==> config.mk <==
export PLATFORM = asap7
export DESIGN_NAME = tdm_rx_pingpong_flat
export DESIGN_NICKNAME = d
export VERILOG_FILES = /design/src/rtl/tdm_rx_pingpong_if.sv /design/src/rtl/tdm_rx_pingpong.sv /design/src/flat_wrapper.sv
export SDC_FILE = /design/constraint.sdc
export NUM_CORES = 1
export LEC_CHECK = 0
export BUFFER_PORTS_ARGS = -buffer_cell BUFx2_ASAP7_75t_R
export CORE_MARGIN = 1
export CORE_UTILIZATION = 50
export CORNER = BC
export CTS_BUF_LIST = BUFx8_ASAP7_75t_R
export DETAILED_ROUTE_END_ITERATION = 16
export GPL_ROUTABILITY_DRIVEN = 0
export PLACE_DENSITY = 0.69
export SLEW_MARGIN = 30
export SYNTH_ARGS = -nofsm -noshare
export SYNTH_HDL_FRONTEND = slang
export SYNTH_SLANG_ARGS = --single-unit
==> constraint.sdc <==
# times in ps, capacitances in fF
create_clock -name clk50 -period 520 [get_ports clk50]
set_input_delay 52 -clock clk50 [delete_from_list [all_inputs] [get_ports clk50]]
set_output_delay 52 -clock clk50 [all_outputs]
set_load 0.5 [all_outputs]
==> src/rtl/tdm_rx_pingpong_if.sv <==
// TDM link and STM readout signals of the ping-pong receiver.
// master: link/STM driver side, slave: the receiver.
interface tdm_rx_pingpong_if;
    logic f0;
    logic c4;
    logic data_from_dt;
    logic clk_from_stm;
    logic data_to_stm;
    logic cpu_int;
    logic ready_buf;
    logic overrun;
    logic frame_err;

    modport master (
        output f0, c4, data_from_dt, clk_from_stm,
        input  data_to_stm, cpu_int, ready_buf, overrun, frame_err
    );

    modport slave (
        input  f0, c4, data_from_dt, clk_from_stm,
        output data_to_stm, cpu_int, ready_buf, overrun, frame_err
    );
endinterface

==> src/rtl/tdm_rx_pingpong.sv <==
// TDM receive path: oversamples f0/c4/data in the clk50 domain, packs
// BITS_PER_FRAME bits per frame into one half of a ping-pong buffer and
// hands full halves to the STM, which shifts them out with clk_from_stm.
// Optional macro TDM_FRAME_CHECK_EN enables the sticky frame-length check.
module tdm_rx_pingpong #(
    parameter int BITS_PER_FRAME = 32,
    parameter int FRAMES_PER_BUF = 16,
    parameter int C4_PER_BIT     = 2,
    parameter int SYNC_STAGES    = 2
) (
    input logic              clk50,
    input logic              reset_in_rg,
    tdm_rx_pingpong_if.slave tdm
);
    localparam int BUF_BITS = FRAMES_PER_BUF * BITS_PER_FRAME;
    localparam int RD_W     = (BUF_BITS > 1) ? $clog2(BUF_BITS) : 1;
    localparam int FC_W     = (FRAMES_PER_BUF > 1) ? $clog2(FRAMES_PER_BUF) : 1;
    localparam int C4_W     = (C4_PER_BIT > 1) ? $clog2(C4_PER_BIT) : 1;
    localparam int BC_W     = $clog2(BITS_PER_FRAME + 1);

    // {f0, c4, data} share one chain so they stay mutually aligned
    logic [SYNC_STAGES-1:0][2:0] link_sync;
    logic [SYNC_STAGES-1:0]      stm_sync;
    logic                        f0_s, c4_s, data_s, stm_s;
    logic                        c4_d, stm_d;
    logic                        c4_rise_q, stm_rise_q, f0_q, data_q;

    logic [C4_W-1:0]             c4_cnt;
    logic [BC_W-1:0]             bit_cnt;
    logic [FC_W-1:0]             frame_cnt;
    logic [RD_W-1:0]             rd_ptr;
    logic                        wsel;
    logic                        armed;
    logic                        data_to_stm_q, cpu_int_q, ready_buf_q, overrun_q;
    logic [1:0][BUF_BITS-1:0]    buf_q;

    logic                        cap_wr, frame_done, swap;
    logic [RD_W-1:0]             waddr;

    assign f0_s   = link_sync[SYNC_STAGES-1][2];
    assign c4_s   = link_sync[SYNC_STAGES-1][1];
    assign data_s = link_sync[SYNC_STAGES-1][0];
    assign stm_s  = stm_sync[SYNC_STAGES-1];

    // Synchronisers plus registered rising-edge events with aligned f0/data
    always_ff @(posedge clk50) begin
        if (reset_in_rg) begin
            link_sync  <= '0;
            stm_sync   <= '0;
            c4_d       <= 1'b0;
            stm_d      <= 1'b0;
            c4_rise_q  <= 1'b0;
            stm_rise_q <= 1'b0;
            f0_q       <= 1'b0;
            data_q     <= 1'b0;
        end else begin
            link_sync  <= {link_sync[SYNC_STAGES-2:0], {tdm.f0, tdm.c4, tdm.data_from_dt}};
            stm_sync   <= {stm_sync[SYNC_STAGES-2:0], tdm.clk_from_stm};
            c4_d       <= c4_s;
            stm_d      <= stm_s;
            c4_rise_q  <= c4_s & ~c4_d;
            stm_rise_q <= stm_s & ~stm_d;
            f0_q       <= f0_s;
            data_q     <= data_s;
        end
    end

    // Capture qualification; nothing is stored until an f0 low has been seen
    always_comb begin
        cap_wr     = c4_rise_q && f0_q && armed && (c4_cnt == '0) &&
                     (bit_cnt < BC_W'(BITS_PER_FRAME));
        frame_done = cap_wr && (bit_cnt == BC_W'(BITS_PER_FRAME - 1));
        swap       = frame_done && (frame_cnt == FC_W'(FRAMES_PER_BUF - 1));
        waddr      = RD_W'(frame_cnt) * RD_W'(BITS_PER_FRAME) + RD_W'(bit_cnt);
    end

    // Buffer storage survives reset; only writes are suppressed during it
    always_ff @(posedge clk50) begin
        if (!reset_in_rg && cap_wr)
            buf_q[wsel][waddr] <= data_q;
    end

    // Capture counters, buffer swap and STM readout; swap beats a read edge
    always_ff @(posedge clk50) begin
        if (reset_in_rg) begin
            c4_cnt        <= '0;
            bit_cnt       <= '0;
            frame_cnt     <= '0;
            rd_ptr        <= '0;
            wsel          <= 1'b0;
            armed         <= 1'b0;
            data_to_stm_q <= 1'b0;
            cpu_int_q     <= 1'b0;
            ready_buf_q   <= 1'b0;
            overrun_q     <= 1'b0;
        end else begin
            if (c4_rise_q) begin
                if (!f0_q) begin
                    c4_cnt  <= '0;
                    bit_cnt <= '0;
                    armed   <= 1'b1;
                end else begin
                    c4_cnt <= (c4_cnt == C4_W'(C4_PER_BIT - 1)) ? '0 : c4_cnt + C4_W'(1);
                    if (cap_wr)
                        bit_cnt <= bit_cnt + BC_W'(1);
                end
            end
            if (frame_done)
                frame_cnt <= swap ? '0 : frame_cnt + FC_W'(1);
            if (swap) begin
                wsel        <= ~wsel;
                ready_buf_q <= wsel;
                rd_ptr      <= '0;
                cpu_int_q   <= 1'b1;
                if (cpu_int_q)
                    overrun_q <= 1'b1;
            end else if (stm_rise_q) begin
                data_to_stm_q <= buf_q[ready_buf_q][rd_ptr];
                if (rd_ptr == RD_W'(BUF_BITS - 1)) begin
                    rd_ptr    <= '0;
                    cpu_int_q <= 1'b0;
                end else begin
                    rd_ptr <= rd_ptr + RD_W'(1);
                end
            end
        end
    end

    assign tdm.data_to_stm = data_to_stm_q;
    assign tdm.cpu_int     = cpu_int_q;
    assign tdm.ready_buf   = ready_buf_q;
    assign tdm.overrun     = overrun_q;

`ifdef TDM_FRAME_CHECK_EN
    logic f0_d, f0_fall_q, frame_err_q;

    // Flag frames whose bit count was short when the next f0 low arrives
    always_ff @(posedge clk50) begin
        if (reset_in_rg) begin
            f0_d        <= 1'b0;
            f0_fall_q   <= 1'b0;
            frame_err_q <= 1'b0;
        end else begin
            f0_d      <= f0_s;
            f0_fall_q <= f0_d & ~f0_s;
            if (f0_fall_q && armed && (bit_cnt != BC_W'(BITS_PER_FRAME)))
                frame_err_q <= 1'b1;
        end
    end

    assign tdm.frame_err = frame_err_q;
`else
    assign tdm.frame_err = 1'b0;
`endif

endmodule

==> src/flat_wrapper.sv <==
// flat-port wrapper written by rule: the top's interface ports become plain ports
module tdm_rx_pingpong_flat 
#(
    parameter int BITS_PER_FRAME = 32,
    parameter int FRAMES_PER_BUF = 16,
    parameter int C4_PER_BIT     = 2,
    parameter int SYNC_STAGES    = 2
)
  (clk50, reset_in_rg, tdm_f0, tdm_c4, tdm_data_from_dt, tdm_clk_from_stm, tdm_data_to_stm, tdm_cpu_int, tdm_ready_buf, tdm_overrun, tdm_frame_err);
  tdm_rx_pingpong_if tdm_i ();
  input logic clk50;
  input logic reset_in_rg;
  input wire logic [$bits(tdm_i.f0)-1:0] tdm_f0;
  input wire logic [$bits(tdm_i.c4)-1:0] tdm_c4;
  input wire logic [$bits(tdm_i.data_from_dt)-1:0] tdm_data_from_dt;
  input wire logic [$bits(tdm_i.clk_from_stm)-1:0] tdm_clk_from_stm;
  output wire logic [$bits(tdm_i.data_to_stm)-1:0] tdm_data_to_stm;
  output wire logic [$bits(tdm_i.cpu_int)-1:0] tdm_cpu_int;
  output wire logic [$bits(tdm_i.ready_buf)-1:0] tdm_ready_buf;
  output wire logic [$bits(tdm_i.overrun)-1:0] tdm_overrun;
  output wire logic [$bits(tdm_i.frame_err)-1:0] tdm_frame_err;
  assign tdm_i.f0 = tdm_f0;
  assign tdm_i.c4 = tdm_c4;
  assign tdm_i.data_from_dt = tdm_data_from_dt;
  assign tdm_i.clk_from_stm = tdm_clk_from_stm;
  assign tdm_data_to_stm = tdm_i.data_to_stm;
  assign tdm_cpu_int = tdm_i.cpu_int;
  assign tdm_ready_buf = tdm_i.ready_buf;
  assign tdm_overrun = tdm_i.overrun;
  assign tdm_frame_err = tdm_i.frame_err;
  tdm_rx_pingpong #(.BITS_PER_FRAME(BITS_PER_FRAME), .FRAMES_PER_BUF(FRAMES_PER_BUF), .C4_PER_BIT(C4_PER_BIT), .SYNC_STAGES(SYNC_STAGES)) u_core (.clk50(clk50), .reset_in_rg(reset_in_rg), .tdm(tdm_i));
endmodule
==> insert_results.sql <==
INSERT INTO impl_metrics (metric_group, metric, value, unit) VALUES
('status', 'run_status', 'complete, no violations', ''),
('die', 'fp.dieW', '42.90', 'um'),
('clocking', 'cts-root-to-sink-buffers', '3', ''),
('setup_path', 'worst_setup_path_end_kind', 'flip-flop', ''),
('route', 'dr.pass1.iters', '5', ''),
('route', 'detail_route.vias_per_cell', '9.307', ''),
('route', 'wl_per_cell', '3.791', 'um'),
('clocking', 'clk_pin_slew_worst_paths', '12', 'ps'),
('global_route', 'globalRouteOverflowTotal', '0', ''),
('setup_path', 'setup.reg_to_reg.worst_slack', '83', 'ps'),
('synthesis', 'netlist_instances', '6698', ''),
('worst_hold_path', 'worst_hold_startpoint', 'reset_in_rg', ''),
('power_and_ir_drop', 'seqPwrFrac', '0.529', ''),
('clocking', 'clkSinkCount', '1064', ''),
('setup_path', 'cp_data_required_time', '596', 'ps'),
('setup_path', 'rr_worst_depth', '10', ''),
('synthesis', 'synthTopCellsByArea', 'DFFHQNx1 (37%), OA21x2 (13%), AND3x1 (11%)', ''),
('placed_design', 'placed_cells_incl_taps', '6476', ''),
('route', 'dr.max_layer_used', 'M7', ''),
('layout', 'flow.area_growth_from_synthesis', '0.5597', '%'),
('die', 'die-area', '1840', 'um2'),
('global_route', 'largest_net_degree_at_the_start_of_global_routing', '103', ''),
('synthesis', 'synth_simple_gate_area_frac', '0.3033', ''),
('synthesis', 'ys_warn_count', '1', ''),
('clocking', 'cts-root-buf', 'BUFx8', ''),
('timing', 'max_freq', '2289', 'MHz'),
('timing', 'setup_violations', '0', ''),
('power_and_ir_drop', 'power.static_leakage', '0.5892', 'uW'),
('layout', 'n_antenna_cell', '0', ''),
('synthesis', 'largest_family_of_logic_cells_by_synthesized_area', 'simple AND/OR/NAND/NOR gates', ''),
('timing', 'setup_tns', '0', 'ps'),
('timing', 'hold_ws', '14.46', 'ps'),
('die', 'ios', '11', ''),
('route', 'detailroute.wirelength.m4', '3677', 'um'),
('power_and_ir_drop', 'power.density_cell_area', '6932', 'nW/um2'),
('setup_path', 'cp_cell_sequence', 'INVx4, AND2x4, BUFx3, OA211x2, OR4x1, AND3x1, OA33x2, AO21x1, AND5x1, AO211x2', ''),
('setup_path', 'r2r_start', 'u_core.rd_ptr[1]$_SDFFE_PP0P_', ''),
('synthesis', 'yosys.cell_count.top_type', 'DFFHQNx1', ''),
('timing', 'finalWorstPathRequiredPeriod', '436.8', 'ps'),
('layout', 'final_cells', '6710', ''),
('timing', 'finalCritPeriodShare', '0.8400', ''),
('layout', 'post-route-util', '0.5053', ''),
('power_and_ir_drop', 'p_comb_frac', '0.013', ''),
('synthesis', 'ys_seq_elements', '1064', ''),
('clocking', 'cts_setup_buffers', '0', ''),
('global_route', 'groute.usage.overall', '0.1590', ''),
('placed_design', 'post-dp-hpwl', '13090', 'um'),
('clocking', 'cts-buffers-inserted', '130', ''),
('synthesis', 'synthesized_area_fraction_occupied_by_ao_oa_aoi_and_oai_cells', '0.2501', ''),
('route', 'wl_m2', '8800', 'um'),
('die', 'design.core.area', '1664', 'um2'),
('synthesis', 'synthXorXnorAreaFrac', '0.001534', ''),
('setup_path', 'critical_path_peak_fanout', '67', ''),
('timing', 'grt_setup_unrepaired', 'false', ''),
('route', 'drt_iter0_markers', '1602', ''),
('placed_design', 'io_buffer_count', '9', ''),
('setup_path', 'cpPeakStageDelay', '63', 'ps'),
('worst_hold_path', 'timing.hold.worst_path_depth', '4', ''),
('setup_path', 'worst-path-buf-inv', '2', ''),
('power_and_ir_drop', 'power.internal', '4595', 'uW'),
('layout', 'drive_gt1_frac', '0.3424', ''),
('setup_path', 'critical_path.top_delay_family', 'simple AND/OR/NAND/NOR gates', ''),
('setup_path', 'type_of_origin_of_the_critical_path', 'flip-flop', ''),
('synthesis', 'syn_nets', '6704', ''),
('synthesis', 'synth.top_cell.area_share', '0.3710', ''),
('clocking', 'post_cts_hold_buffer_count', '13', ''),
('layout', 'final_nets', '6253', ''),
('synthesis', 'post_synth_instance_area', '836.3', 'um2'),
('setup_path', 'path_class', 'flip-flop to flip-flop', ''),
('clocking', 'post_cts_resized', '0', ''),
('setup_path', 'arrival', '513', 'ps');
## final cells by class
class	instances	area (um2)
Fill cell	8164	823.4
Timing Repair Buffer	151	15.98
Tie cell	1	0.04374
Sequential cell	1064	310.4
Inverter	165	7.377
Clock inverter	47	2.333
Tap cell	378	11.02
Clock buffer	170	29.74
Multi-Input combinational cell	4734	464.1
## metal layers
metal  track usage  up-vias
M1               -    22068
M2          0.3702    34615
M3          0.3233     5234
M4         0.05367      505
M5         0.02761       24
M6               0        4
M7       0.0002990        -
## power groups by stage
stage	logic [uW]	clock network (uW)	registers (uW)
final	73.5	2670	3080
after global routing	74.9	2760	3080
after CTS	69.9	2650	3090
after detailed placement	67.7	0	3190
after global placement	67.7	0	3190
after floorplan	60.9	0	3180
## worst max-delay path by stage
stage               depth (start not counted)                                  end                         startpoint
finish                                     10  u_core.tdm.data_to_stm$_SDFFE_PP0P_      u_core.rd_ptr[1]$_SDFFE_PP0P_
global route                               10  u_core.tdm.data_to_stm$_SDFFE_PP0P_      u_core.rd_ptr[1]$_SDFFE_PP0P_
CTS                                        10  u_core.tdm.data_to_stm$_SDFFE_PP0P_      u_core.rd_ptr[1]$_SDFFE_PP0P_
detailed placement                         10  u_core.tdm.data_to_stm$_SDFFE_PP0P_      u_core.rd_ptr[1]$_SDFFE_PP0P_
global placement                           10  u_core.tdm.data_to_stm$_SDFFE_PP0P_      u_core.rd_ptr[1]$_SDFFE_PP0P_
floorplan                                  11  u_core.tdm.data_to_stm$_SDFFE_PP0P_  u_core.tdm.ready_buf$_SDFFE_PP0P_
## registers in the layout, indices dropped and copies added, names as in the netlist, 2 cells and up
name,cells
u_core.rd_ptr,9
u_core.stm_sync,2
u_core.frame_cnt,4
u_core.buf_q,1024
u_core.link_sync,3
u_core.bit_cnt,6
## cell usage in the layout, fill, tap and decap left out, drive strengths merged
cell type  instances
DFFHQN          1064
AOI21              6
AND4               2
OR2              200
AO33              12
AND5               1
BUF              321
NAND3             10
AOI211           105
NAND2            226
OA221             46
AO211              2
OR3               18
OA31               4
OA211            246
XNOR2              6
OR4               45
OAI22              5
TIELO              1
AO21             204
XOR2               2
AND2             256
OAI21            111
OA21            1033
AND3            1063
NOR2            1056
AO221             52
OR5                1
OA33              20
INV              212
AO22               1
NOR3               1
## stage by stage
step	setup slack, ps	power [uW]	area (um2)
3_3_place_gp	120.4	3256	807.0
5_1_grt	89.37	5915	841.0
2_1_floorplan	240.9	3245	836.3
4_1_cts	116.1	5809	840.1
6_report	83.19	5830	841.0
3_5_place_dp	122.2	3256	807.0
## worst reg2reg max path: stages, from the launching register on
cell,delay (ps)
DFFHQNx1,47
INVx4,22
AND2x4,101
BUFx3,88
OA211x2,51
OR4x1,25
AND3x1,16
OA33x2,29
AO21x1,16
AND5x1,19
AO211x2,17
## logic make-up after synthesis
logic type	after synthesis
and+or+nand+nor	2879
AOI/OAI and AO/OA	1847
buffers and inverters	899
other	1
DFF	1064
xor gates and xnor gates	8
(Power assumes the default switching activity.)
